==> config.mk <==
export PLATFORM = ihp-sg13g2
export DESIGN_NAME = sobel_window_scheduler
export DESIGN_NICKNAME = d
export VERILOG_FILES = /design/src/rtl/sobel_pkg.sv /design/src/rtl/sobel_line_buffer.sv /design/src/rtl/sobel_window_scheduler.sv
export SDC_FILE = /design/constraint.sdc
export NUM_CORES = 1
export LEC_CHECK = 0
export ABC_AREA = 0
export BUFFER_PORTS_ARGS = -buffer_cell sg13g2_buf_4
export CAP_MARGIN = 30
export CORE_UTILIZATION = 40
export DETAILED_ROUTE_END_ITERATION = 10
export GPL_TIMING_DRIVEN = 0
export PLACE_DENSITY = 0.65
export SYNTH_ARGS = -nofsm -noshare
export SYNTH_HDL_FRONTEND = slang
export SYNTH_SLANG_ARGS = --single-unit
==> constraint.sdc <==
create_clock -name clk -period 5.4 [get_ports clk]
set_clock_uncertainty 0.2 [all_clocks]
set_input_delay 1.08 -clock clk [delete_from_list [all_inputs] [get_ports clk]]
set_output_delay 1.08 -clock clk [all_outputs]
set_load 0.05 [all_outputs]
==> src/rtl/sobel_pkg.sv <==
// ---------------------------------------------------------------------------
// sobel_pkg
// Shared definitions for the Sobel window scheduler:
//   PIX_W_DEFAULT - default pixel width in bits
//   WIN_W         - packed 3x3 window width for the default pixel width
//   state_e       - scheduler FSM states
//   SLOT_*        - window slot indices; slot s occupies bits [s*PIX_W +: PIX_W]
//   slot_idx()    - maps (column, row) inside the window to its slot
// ---------------------------------------------------------------------------
package sobel_pkg;

  localparam int PIX_W_DEFAULT = 8;
  localparam int WIN_W         = 9 * PIX_W_DEFAULT;

  typedef enum logic [1:0] {
    S_IDLE,
    S_RUN,
    S_FLUSH,
    S_DONE
  } state_e;

  // Column-major, most significant slot first (engine bus order).
  localparam int SLOT_TL = 8;
  localparam int SLOT_ML = 7;
  localparam int SLOT_BL = 6;
  localparam int SLOT_TC = 5;
  localparam int SLOT_CC = 4;
  localparam int SLOT_BC = 3;
  localparam int SLOT_TR = 2;
  localparam int SLOT_MR = 1;
  localparam int SLOT_BR = 0;

  // col: 0=left..2=right, row: 0=top..2=bottom
  function automatic int slot_idx(input int col, input int row);
    return SLOT_TL - (3 * col + row);
  endfunction

endpackage

==> src/rtl/sobel_line_buffer.sv <==
// ---------------------------------------------------------------------------
// sobel_line_buffer
// One image line of pixels. Single port: the read at addr_i returns the value
// stored before this cycle's write, so a column can be read and replaced in
// the same cycle.
//   clk     - clock
//   we_i    - write enable
//   addr_i  - column address
//   wdata_i - pixel to store
//   rdata_o - pixel currently stored at addr_i (pre-write value)
// ---------------------------------------------------------------------------
module sobel_line_buffer #(
  parameter int DEPTH = 64,
  parameter int DW    = 8,
  parameter int AW    = 6
) (
  input  logic          clk,
  input  logic          we_i,
  input  logic [AW-1:0] addr_i,
  input  logic [DW-1:0] wdata_i,
  output logic [DW-1:0] rdata_o
);

  logic [DW-1:0] mem_q [DEPTH];

  always_ff @(posedge clk) begin
    if (we_i) begin
      mem_q[addr_i] <= wdata_i;
    end
  end

  assign rdata_o = mem_q[addr_i];

endmodule

==> src/rtl/sobel_window_scheduler.sv <==
// ---------------------------------------------------------------------------
// sobel_window_scheduler
// Accepts one raster-order frame as a pixel stream and issues one packed 3x3
// window per interior pixel to the Sobel engine.
//   clk       - rising-edge clock
//   reset     - asynchronous, active-low reset
//   start     - begins a frame when idle
//   busy      - high from accepted start until done
//   done      - one-cycle pulse after the last window handshake
//   pix_valid/pix_data/pix_ready - input pixel stream
//   win_valid/win_data/win_ready - output window stream
//   win_count - windows handshaked in the current or last frame (saturating)
// ---------------------------------------------------------------------------
module sobel_window_scheduler import sobel_pkg::*; #(
  parameter int IMG_W = 64,
  parameter int IMG_H = 64,
  parameter int PIX_W = PIX_W_DEFAULT
) (
  input  logic               clk,
  input  logic               reset,
  input  logic               start,
  output logic               busy,
  output logic               done,
  input  logic               pix_valid,
  input  logic [PIX_W-1:0]   pix_data,
  output logic               pix_ready,
  output logic               win_valid,
  output logic [9*PIX_W-1:0] win_data,
  input  logic               win_ready,
  output logic [15:0]        win_count
);

  localparam int CW = $clog2(IMG_W);
  localparam int RW = $clog2(IMG_H);
  localparam logic [CW-1:0] COL_LAST = CW'(IMG_W - 1);
  localparam logic [RW-1:0] ROW_LAST = RW'(IMG_H - 1);

  state_e                     state_q;
  logic [CW-1:0]              col_q;
  logic [RW-1:0]              row_q;
  logic                       busy_q;
  logic                       done_q;
  logic                       win_valid_q;
  logic [9*PIX_W-1:0]         win_data_q;
  logic [15:0]                win_count_q;

  // Window shift register, indexed [column][row]; column 2 is the newest.
  logic [2:0][2:0][PIX_W-1:0] shift_q;
  logic [2:0][2:0][PIX_W-1:0] shift_d;
  logic [9*PIX_W-1:0]         win_pack_d;

  logic [PIX_W-1:0]           lb0_rd;
  logic [PIX_W-1:0]           lb1_rd;
  logic                       xfer;
  logic                       hs;
  logic                       win_load;

  assign pix_ready = (state_q == S_RUN) && (!win_valid_q || win_ready);
  assign xfer      = pix_valid && pix_ready;
  assign hs        = win_valid_q && win_ready;
  // Only pixels with two columns and two rows behind them close a window;
  // this also hides the stale columns left in shift_q across a row wrap.
  assign win_load  = xfer && (row_q >= RW'(2)) && (col_q >= CW'(2));

  // lb0 holds the previous line, lb1 the one before it.
  sobel_line_buffer #(.DEPTH(IMG_W), .DW(PIX_W), .AW(CW)) u_lb0 (
    .clk     (clk),
    .we_i    (xfer),
    .addr_i  (col_q),
    .wdata_i (pix_data),
    .rdata_o (lb0_rd)
  );

  sobel_line_buffer #(.DEPTH(IMG_W), .DW(PIX_W), .AW(CW)) u_lb1 (
    .clk     (clk),
    .we_i    (xfer),
    .addr_i  (col_q),
    .wdata_i (lb0_rd),
    .rdata_o (lb1_rd)
  );

  always_comb begin
    shift_d       = shift_q;
    shift_d[0]    = shift_q[1];
    shift_d[1]    = shift_q[2];
    shift_d[2][0] = lb1_rd;
    shift_d[2][1] = lb0_rd;
    shift_d[2][2] = pix_data;
  end

  // The issued window is the post-shift content, so it includes this pixel.
  genvar gi, gj;
  generate
    for (gi = 0; gi < 3; gi++) begin : g_col
      for (gj = 0; gj < 3; gj++) begin : g_row
        assign win_pack_d[slot_idx(gi, gj)*PIX_W +: PIX_W] = shift_d[gi][gj];
      end
    end
  endgenerate

  // Window contents are fully overwritten before first use; no reset needed.
  always_ff @(posedge clk) begin
    if (xfer) begin
      shift_q <= shift_d;
    end
  end

  always_ff @(posedge clk or negedge reset) begin
    if (!reset) begin
      state_q     <= S_IDLE;
      col_q       <= '0;
      row_q       <= '0;
      busy_q      <= 1'b0;
      done_q      <= 1'b0;
      win_valid_q <= 1'b0;
      win_data_q  <= '0;
      win_count_q <= '0;
    end else begin
      done_q <= 1'b0;

      if (hs) begin
        win_valid_q <= 1'b0;
        if (win_count_q != 16'hFFFF) begin
          win_count_q <= win_count_q + 16'd1;
        end
      end

      // A new window overrides the handshake drop above: no bubble.
      if (win_load) begin
        win_valid_q <= 1'b1;
        win_data_q  <= win_pack_d;
      end

      case (state_q)
        S_IDLE: begin
          if (start) begin
            state_q     <= S_RUN;
            busy_q      <= 1'b1;
            col_q       <= '0;
            row_q       <= '0;
            win_count_q <= '0;
          end
        end
        S_RUN: begin
          if (xfer) begin
            if (col_q == COL_LAST) begin
              col_q <= '0;
              row_q <= (row_q == ROW_LAST) ? '0 : row_q + 1'b1;
            end else begin
              col_q <= col_q + 1'b1;
            end
            if ((row_q == ROW_LAST) && (col_q == COL_LAST)) begin
              state_q <= S_FLUSH;
            end
          end
        end
        S_FLUSH: begin
          if (!win_valid_q || hs) begin
            state_q <= S_DONE;
            busy_q  <= 1'b0;
            done_q  <= 1'b1;
          end
        end
        S_DONE: begin
          state_q <= S_IDLE;
        end
        default: begin
          state_q <= S_IDLE;
        end
      endcase
    end
  end

  assign busy      = busy_q;
  assign done      = done_q;
  assign win_valid = win_valid_q;
  assign win_data  = win_data_q;
  assign win_count = win_count_q;

endmodule

==> results_dict.tcl, run 1 <==
set metrics [dict create \
    use_metal3 0.267 \
    io_pins 105 \
    finalSetupTns_ps 0 \
    post-cts-setup-buffers 0 \
    wl_metal3_mm 171 \
    die_w_um 543 \
    grt_pass1_wl_mm 493 \
    status "complete, but fails checks" \
    failed_checks "fanout limit" \
    yosysTopAreaCell "dfrbpq_1" \
    place_ws_ps -839 \
    design_area_sq_um 125000 \
    final_cell_mix "1177 x dfrbpq_1, 1072 x tiehi, 827 x mux2_1, 493 x buf_1, 429 x o21ai_1" \
    slowest_delay_ps 600 \
    synth_top_area_frac 0.559 \
    htreeDepth 5 \
    drive_above_1_share 0.124 \
    tightestPinTransition_ps 944 \
    clk_latency_ps 440 \
    post-route-period-util 1.00 \
    p_per_area_nw_per_um2 266 \
    grt_busiest_layer "Metal2" \
    cts_buffer_depth 4 \
    path_class "reg -> reg" \
    rows 133 \
    synth_seq_area_share 0.559 \
    cp.required_ps 5500 \
    crit_buf_inv 14 \
    first_iter_violations 5850 \
    r2r_setup_slack_ps 3 \
    portBuffers 96 \
    drv_cap 0 \
    syn2layout_area_growth_pct 21.2 \
    max-slew-margin-rel 0.623 \
    cts_tree "built" \
    worst_hold_path_type "reg -> reg" \
    place_area_sq_um 115000 \
    report.final.slew_viol_count 0 \
    cp.arrival_ps 5500 \
    syn-cell-area_sq_um 103000 \
    crit_chain "buf_16, buf_1, buf_16, buf_1, buf_16, buf_1, buf_8, buf_2, buf_8, buf_1, a221oi_1, o21ai_1, a21o_1, buf_8, buf_1, buf_4, buf_1, mux2_1" \
    wl_metal4_mm 57.7 \
    crit_path_start_kind "flip-flop" \
    hold_violations 0 \
    yosys-top-cells-area "dfrbpq_1 56%, mux2_1 15%, o21ai_1 3.8%" \
    max_freq_mhz 185 \
    finalSetupViolCount 0 \
    dr.pass1.iters 5 \
    dr_total_vias 46552 \
    path_max_fanout 8 \
    place.gp.congestion 0.567 \
    cts_root_buf "buf_16" \
    syn_inst 4687 \
    syn_area_per_cell_sq_um 22.0 \
    drc 0 \
    clock_sinks 1177 \
    place_hpwl_mm 304 \
    irDropWorstVdd_mv 9.98 \
    yosys_warnings 1 \
    final_util 0.490 \
    drv_fanout 2 \
    core_sq_um 255000 \
    clk_pin_slew_ps 30 \
    yosys.cell_types.count 41 \
    rsz0062_at_grt "no" \
    critPathMostFrequentCell "buf_1" \
    critPathTopFamily "buffers and inverters" \
    final_nets 6488 \
    final_common_cell "dfrbpq_1" \
    ys.flop_type "dfrbpq_1" \
    period_minus_slack_ps 5400 \
    die-area_sq_um 294000 \
    overflow 0 \
    grt_max_degree 17 \
    grt_usage 0.165 \
    p_leak_nw 9070 \
    holdBufCountCts 0 \
    chipHeight_um 543 \
    start_util 0.404 \
    first_global_vias 43393 \
    taps 0 \
    crit_path_top_delay_cell "buf_1" \
    wl_metal2_mm 147 \
    cts_buffers 197 \
    wl_per_cell_um 59.5 \
    worst_slack_ps 2.55 \
    critPathCaptureType "flip-flop" \
    synth-seq-cells 1177 \
    use_metal4 0.0570 \
    antenna_found_initial 14 \
    drt_wl_total_mm 386 \
    viasPerCell 7.17 \
    grt_util_metal2 0.331 \
    antenna_left 0 \
]
[worst paths after layout]
check                                                   from  depth (start not counted)                      endpoint
min in group asynchronous                              reset                          2          row_q[0]$_DFFE_PN0P_
max in group asynchronous                              reset                          5      win_data[18]$_DFFE_PN0P_
worst max-delay path                    col_q[0]$_DFFE_PN0P_                         18  u_lb1.mem_q[40][0]$_DFFE_PP_
worst min-delay path            u_lb1.mem_q[45][7]$_DFFE_PP_                          2  u_lb1.mem_q[45][7]$_DFFE_PP_
worst max register to register          col_q[0]$_DFFE_PN0P_                         18  u_lb1.mem_q[40][0]$_DFFE_PP_
worst min register to register  u_lb1.mem_q[45][7]$_DFFE_PP_                          2  u_lb1.mem_q[45][7]$_DFFE_PP_
[kinds of logic after synthesis]
group / after synthesis / synth area share
XOR/XNOR: 10 / 0.00141
buffers and inverters: 591 / 0.0896
other: 1 / 0.0000704
AND/OR/NAND/NOR: 1036 / 0.0818
flip-flops: 1177 / 0.559
AO/OA/AOI/OAI: 968 / 0.0936
multiplexers: 904 / 0.174
[worst reg2reg max path, stage by stage (launching register included)]
cell and delay [ps]:
dfrbpq_1 210, buf_16 100, buf_1 310, buf_16 170
buf_1 420, buf_16 200, buf_1 550, buf_8 260
buf_2 350, buf_8 210, buf_1 600, a221oi_1 170
o21ai_1 150, a21o_1 150, buf_8 100, buf_1 490
buf_4 270, buf_1 210, mux2_1 150
[per-layer routing]
metal   vias to the layer above  part of all wire
Metal1                    20029                 -
Metal2                    22513              0.38
Metal3                     3566              0.44
Metal4                      444              0.15
Metal5                        -             0.026
[final cells by class]
cell class	instances	area, sq um
fillers	13759	130000
tie cells	1072	7780
clock buffers	210	9530
multi-input cells	2918	36200
repair buffers	518	4540
diodes	6	32.7
plain buffers	543	8960
inverters	48	272
flip-flops and latches	1177	57700
clock inverters	1	5.44
[state kept, by name (all words and copies together) (netlist names)]
signal	count
u_lb0.mem_q	512
u_lb1.mem_q	512
win_data	72
shift_d	48
win_count	16
col_q	6
row_q	6
state_q	2
busy	1
done	1
win_valid	1
[Yosys cell counts (19+ instances only)]
master    number
a22oi_1      154
a21o_1        35
mux2_1       827
nor2_1       271
nor3_1        23
nor2b_1       46
buf_2         96
nand2_1      423
buf_4        164
a21oi_1      264
buf_16        26
nand3_1       58
buf_8        163
dfrbpq_1    1177
a221oi_1      79
inv_1         46
o21ai_1      429
buf_1         94
and2_1        45
mux4_1        77
nand2b_1      71
and3_1        19
[per-stage QoR]
| step | std cells | total power [mW] | hold WS [ps] |
|---|---|---|---|
| CTS | 6487 | 32.7 | 81.2 |
| global placement | 5854 | 23.0 | 68.5 |
| finish | 6493 | 33.3 | 80.0 |
| global route | 6492 | 33.6 | 90.0 |
| floorplan | 5758 | 19.0 | 60.3 |
| detailed placement | 6276 | 24.3 | 74.3 |
[power by group]
part | internal (mW) | switching [mW] | total (mW)
Clock | 5.66 | 2.90 | 8.56
Combinational | 3.80 | 6.98 | 10.8
Sequential | 13.5 | 0.442 | 13.9
[repair_timing]
| action | 4_1_cts | 5_1_grt |
|---|---|---|
| pin swaps | 1 | 1 |
| resized for setup | 14 | 7 |
| cloned | 0 | 0 |
| setup endpoints to repair | 58 | 11 |
No activity file was read; power rests on OpenSTA's default activity.
==> run 2: changes to the inputs <==
- SYNTH_HIERARCHICAL: not set -> 1
==> run 2 against run 1 <==
Compared with the run above: the flow still finishes with violations (fanout limit); clock power decreased by 0.8%; first-iteration DRC count down 49%; non-clock buffer count is 201 lower; largest power group unchanged; total power is 5.7% higher; flip-flop and latch count did not move; global-route usage decreased by 4.2 points; sequential share of layout area grew 1.1 points; critical path depth increased by 1; cell area down 2.2%.
==> results_dict.tcl, run 2 <==
set metrics [dict create \
    synth-simple-area-share 0.0450 \
    crit_cells 19 \
    rr_worst_depth 19 \
    drv_fanout 2 \
    grt_max_degree 17 \
    cts_tree "built" \
    max_freq_mhz 191 \
    clock_sinks 1177 \
    worst_hold_path_type "reg -> reg" \
    chipHeight_um 538 \
    holdPathStages 1 \
    path_class "reg -> reg" \
    final_common_cell "mux2_1" \
    yosys_warnings 5 \
    synth_xor_area_frac 0.00129 \
    clk_latency_ps 450 \
    timing.rr.end "u_lb1/mem_q[9][4]$_DFFE_PP_" \
    first_iter_violations 2988 \
    wl_metal3_mm 138 \
    slowest_delay_ps 360 \
    cp.arrival_ps 5340 \
    antenna_found_initial 1 \
    failed_checks "fanout limit" \
    worstHoldStart "u_lb0/mem_q[41][1]$_DFFE_PP_" \
    drt_wl_total_mm 282 \
    final_cells 5779 \
    cts_buffer_depth 4 \
    rsz0062_at_grt "no" \
    hold_ws_ps 114 \
    wl_metal4_mm 15.7 \
    placed_cells 5553 \
    taps 0 \
    viasPerCell 6.58 \
    htreeDepth 5 \
    dr_total_vias 37997 \
    syn_area_per_cell_sq_um 24.7 \
    drv_cap 0 \
    die-area_sq_um 289000 \
    crit_buf_inv 14 \
    tightestPinTransition_ps 765 \
    critPathMostFrequentCell "buf_1" \
    place_hpwl_mm 211 \
    grt_pass1_wl_mm 380 \
    cts_buffers 197 \
    cp.required_ps 5490 \
    yosysTopAreaCell "dfrbpq_1" \
    power_mw 35.2 \
    timing.rr.start "col_q[0]$_DFFE_PN0P_" \
    portBuffers 104 \
    synth-seq-cells 1177 \
    antenna_left 0 \
    r2r_setup_slack_ps 150 \
    hold_violations 0 \
    holdPathEnd "u_lb0/mem_q[41][1]$_DFFE_PP_" \
    synth_common_cells "1312 x mux2_1, 1177 x dfrbpq_1, 185 x nor2_1" \
    wl_metal2_mm 126 \
    synth_comb_area_leader "multiplexers" \
    io_pins 105 \
    post-route-period-util 0.972 \
    synth_top_area_frac 0.570 \
    rows 132 \
    path_max_fanout 8 \
    first_global_vias 39143 \
    final_cell_mix "1312 x mux2_1, 1177 x dfrbpq_1, 1072 x tiehi, 424 x buf_1, 282 x buf_4" \
    syn_inst 4086 \
    p_leak_nw 8910 \
    place.gp.congestion 0.519 \
    final_nets 5773 \
    yosys-top-cells-area "dfrbpq_1 57%, mux2_1 24%, mux4_1 3.5%" \
    crit_path_start_kind "flip-flop" \
    overflow 0 \
    synth-compound-area-share 0.0513 \
    crit_chain "buf_16, buf_1, buf_16, buf_1, buf_8, buf_2, buf_8, buf_1, buf_4, buf_1, nor2_1, o21ai_1, o21ai_1, or4_1, buf_1, buf_1, buf_1, buf_1, mux2_1" \
    final_util 0.488 \
    period_minus_slack_ps 5250 \
    critPathCaptureType "flip-flop" \
    syn2layout_area_growth_pct 20.8 \
    ys.flop_type "dfrbpq_1" \
    p_per_area_nw_per_um2 288 \
    synth_seq_area_share 0.570 \
    drc 0 \
    muxShareOfSynthArea 0.271 \
    critPathTopFamily "buffers and inverters" \
    crit_path_top_delay_cell "buf_1" \
    finalSetupViolCount 0 \
    max-slew-margin-rel 0.695 \
    grt_usage 0.123 \
    irDropWorstVdd_mv 8.33 \
    drive_above_1_share 0.116 \
    syn-cell-area_sq_um 101000 \
    cts_root_buf "buf_16" \
    status "complete, but fails checks" \
    dr.pass1.iters 5 \
    core_sq_um 251000 \
    start_util 0.403 \
    report.final.slew_viol_count 0 \
    die_w_um 538 \
    yosys.cell_types.count 38 \
    wl_per_cell_um 48.7 \
    post-synth-top-count-cell "mux2_1" \
    clk_pin_slew_ps 30 \
]
==> run 2: kinds of logic (layout without fill, tap and decap cells) <==
group                     after synthesis  after routing
AOI/OAI and AO/OA                     485            485
xor gates and xnor gates                9              9
buffers and inverters                 482           1099
DFF                                  1177           1177
muxes                                1406           1406
other                                   3           1079
and+or+nand+nor                       524            524
==> run 2: per-stage QoR <==
stage / worst slack [ps] / cell area, sq um / TNS, ps
floorplan: 2280 / 109000 / 0
global placement: 1730 / 110000 / 0
detailed placement: -733 / 112000 / -126160
CTS: 92.1 / 122000 / 0
global route: 11.9 / 122000 / 0
finish: 151 / 122000 / 0
==> run 2: area by class of cell <==
| class | instances | area [sq um] |
|---|---|---|
| Buffer | 454 | 5980 |
| Clock buffer | 210 | 9530 |
| Inverter | 28 | 158 |
| Antenna cell | 7 | 38.1 |
| Tie cell | 1072 | 7780 |
| Fill cell | 13462 | 128000 |
| Timing Repair Buffer | 406 | 3740 |
| Sequential cell | 1177 | 57700 |
| Clock inverter | 1 | 7.26 |
| Multi-Input combinational cell | 2424 | 37300 |
==> run 2: worst max-delay path by stage <==
stage	from	end	slack, ps
4_1_cts	col_q[2]$_DFFE_PN0P_	u_lb1/mem_q[3][6]$_DFFE_PP_	90
2_1_floorplan	win_ready	u_lb0/mem_q[42][0]$_DFFE_PP_	2280
3_5_place_dp	col_q[2]$_DFFE_PN0P_	u_lb1/mem_q[2][5]$_DFFE_PP_	-730
5_1_grt	col_q[0]$_DFFE_PN0P_	u_lb1/mem_q[9][4]$_DFFE_PP_	10
3_3_place_gp	col_q[0]$_DFFE_PN0P_	u_lb1/mem_q[32][2]$_DFFE_PP_	1730
6_report	col_q[0]$_DFFE_PN0P_	u_lb1/mem_q[9][4]$_DFFE_PP_	150
==> run 2: worst reg2reg max path, stage by stage, from the launching register on <==
cell and delay [ps]:
dfrbpq_1 320, buf_16 140, buf_1 290, buf_16 170
buf_1 290, buf_8 180, buf_2 320, buf_8 180
buf_1 340, buf_4 230, buf_1 370, nor2_1 120
o21ai_1 210, o21ai_1 240, or4_1 370, buf_1 160
buf_1 320, buf_1 200, buf_1 260, mux2_1 200
==> run 2: report_power, final <==
| part | switching (mW) | total, mW | internal, mW |
|---|---|---|---|
| Clock | 2.83 | 8.49 | 5.66 |
| Sequential | 0.797 | 15.6 | 14.8 |
| Combinational | 6.81 | 11.0 | 4.23 |
| Total | 10.4 | 35.2 | 24.7 |
==> run 2: repair_timing <==
item / CTS / global route
endpoints found under the setup margin: 398 / 48
pin swaps: 2 / 0
setup buffers: 8 / 0
gates resized for setup: 5 / 3
hold buffers: 0 / 0
==> run 2: per-layer routing <==
layer / vias up / share of wire / track usage
Metal1: 18146 / - / -
Metal3: 1455 / 0.49 / 0.221
Metal4: 98 / 0.056 / 0.00990
Metal5: - / 0.0064 / 0.00185
Metal2: 18298 / 0.45 / 0.261
==> run 3: changes to the inputs <==
- CORE_MARGIN: not set -> 20
==> run 3 against run 2 <==
Compared with the run above: the flow still finishes with violations (fanout limit); combinational power about the same; setup slack better by 140 ps; non-clock buffer count up 1; total power down 0.26%; maximum frequency up 2.7%; cell area about the same; clock power about the same; sequential power about the same; via count up 0.72%; worst hold slack worse by 7.6 ps; largest cell class unchanged; largest power group unchanged.
==> results_dict.tcl, run 3 (synthesis gave the netlist of run 2 again) <==
set metrics [dict create \
    status "complete, but fails checks" \
    failed_checks "fanout limit" \
    hold_violations 0 \
    viasPerCell 6.63 \
    rows 132 \
    start_util 0.403 \
    grt_busiest_layer "Metal2" \
    chipHeight_um 543 \
    grt_util_metal2 0.263 \
    drive_above_1_share 0.115 \
    place.gp.congestion 0.532 \
    cts_buffers 197 \
    first_iter_violations 2987 \
    post-route-period-util 0.947 \
    worst_hold_path_type "reg -> reg" \
    overflow 0 \
    internal-power_mw 24.7 \
    syn2layout_area_growth_pct 20.8 \
    holdBufCountCts 0 \
    report.final.slew_viol_count 0 \
    fillers 13429 \
    grt_pass1_wl_mm 379 \
    p_leak_nw 8930 \
    grt_usage 0.120 \
    first_global_vias 39127 \
    critPathCaptureType "flip-flop" \
    design_area_sq_um 122000 \
    wl_per_cell_um 48.5 \
    htreeDepth 5 \
    timing.rr.end "u_lb1/mem_q[8][4]$_DFFE_PP_" \
    cts_tree "built" \
    grt_max_degree 17 \
    seq_power_share 0.446 \
    place_hpwl_mm 210 \
    crit_path_start_kind "flip-flop" \
    cp.arrival_ps 5210 \
    dr.pass1.iters 5 \
    drc 0 \
    path_class "reg -> reg" \
    max_freq_mhz 196 \
    taps 0 \
    clockPowerShare 0.242 \
    rsz0062_at_grt "no" \
    period_minus_slack_ps 5110 \
    worstSetupEndpoint "u_lb1/mem_q[8][4]$_DFFE_PP_" \
    rr_worst_depth 19 \
    die_w_um 543 \
    tightestPinTransition_ps 733 \
    p_per_area_nw_per_um2 287 \
    portBuffers 104 \
    finalSetupViolCount 0 \
    max-slew-margin-rel 0.708 \
    dr_total_vias 38272 \
    final_util 0.488 \
    combPwrFrac 0.313 \
    cts_buffer_depth 4 \
    use_metal4 0.00801 \
    place_area_sq_um 112000 \
    core_sq_um 251000 \
    swShare 0.295 \
    antenna_found_initial 2 \
    timing.rr.start "col_q[0]$_DFFE_PN0P_" \
    worstSetupStartpoint "col_q[0]$_DFFE_PN0P_" \
    path_max_fanout 8 \
    use_metal3 0.211 \
    clk_latency_ps 440 \
    antenna_left 0 \
    io_pins 105 \
    power_mw 35.1 \
    final_nets 5774 \
    drt_wl_total_mm 280 \
    final_cells 5774 \
    cts_root_buf "buf_16" \
    clk_pin_slew_ps 20 \
    final_common_cell "mux2_1" \
    drv_fanout 2 \
    wl_metal2_mm 127 \
    drv_cap 0 \
    irDropWorstVdd_mv 6.97 \
    wl_metal3_mm 135 \
    netSwitchingPower_mw 10.4 \
    clock_sinks 1177 \
    placed_cells 5554 \
    wl_metal4_mm 16.9 \
    die-area_sq_um 295000 \
    finalSetupTns_ps 0 \
    r2r_setup_slack_ps 290 \
    cp.required_ps 5500 \
    final_cell_mix "1312 x mux2_1, 1177 x dfrbpq_1, 1072 x tiehi, 425 x buf_1, 282 x buf_4" \
]
## run 3: cell count changes in the layout (fill, tap and decap cells not counted)
cell,before,now
inv_1,25,26
buf_1,424,425
inv_2,4,3
antennanp,7,1
## run 3: per-stage QoR
step                      hold slack (ps)  setup slack, ps
after CTS                            88.4              126
after floorplan                      96.7             2280
after global placement               95.8             1750
after global routing                 96.7             52.1
final                                 106              288
after detailed placement             98.5             -474
## run 3: area by class of cell
cell class,instances,area (sq um),area share
diodes,1,5.44,0.0000446
plain buffers,454,5980,0.0490
clock buffers,210,9530,0.0780
clock inverters,1,5.44,0.0000446
inverters,28,158,0.00129
multi-input cells,2424,37300,0.305
flip-flops and latches,1177,57700,0.472
tie cells,1072,7780,0.0637
repair buffers,407,3750,0.0307
## run 3: worst min-delay path by stage
stage,start,endpoint,slack (ps),depth (start not counted)
global placement,busy$_DFFE_PN0P_,busy$_DFFE_PN0P_,100,2
floorplan,u_lb0/mem_q[11][3]$_DFFE_PP_,u_lb0/mem_q[11][3]$_DFFE_PP_,100,1
finish,busy$_DFFE_PN0P_,busy$_DFFE_PN0P_,110,2
global route,shift_d[27]$_DFFE_PP_,shift_d[3]$_DFFE_PP_,100,1
detailed placement,busy$_DFFE_PN0P_,busy$_DFFE_PN0P_,100,2
CTS,shift_d[27]$_DFFE_PP_,shift_d[3]$_DFFE_PP_,90,1
## run 3: worst max-delay path, cell delays in order (launching register included)
cell and delay [ps]:
dfrbpq_1 320, buf_16 140, buf_1 260, buf_16 150, buf_1 300, buf_8 190
buf_2 310, buf_8 170, buf_1 350, buf_4 220, buf_1 330, nor2_1 110
o21ai_1 170, o21ai_1 240, or4_1 410, buf_1 190, buf_1 300, buf_1 170
buf_1 220, mux2_1 170
## run 3: power groups by stage
| stage | logic (mW) | registers [mW] | clock network (mW) |
|---|---|---|---|
| floorplan | 5.51 | 15.8 | 0 |
| global placement | 9.69 | 15.7 | 0 |
| detailed placement | 10.7 | 15.7 | 0 |
| CTS | 10.8 | 15.6 | 8.48 |
| global route | 11.5 | 15.8 | 8.80 |
| finish | 11.0 | 15.6 | 8.49 |
## run 3: timing repair
action / 4_1_cts / 5_1_grt
setup buffers: 8 / 0
pin swaps: 2 / 0
resized for setup: 3 / 5
endpoints found under the setup margin: 338 / 60
## run 3: routing by layer
metal | share of wire | up-vias
Metal1 | - | 18129
Metal2 | 0.45 | 18501
Metal3 | 0.48 | 1546
Metal4 | 0.060 | 96
Metal5 | 0.0058 | -
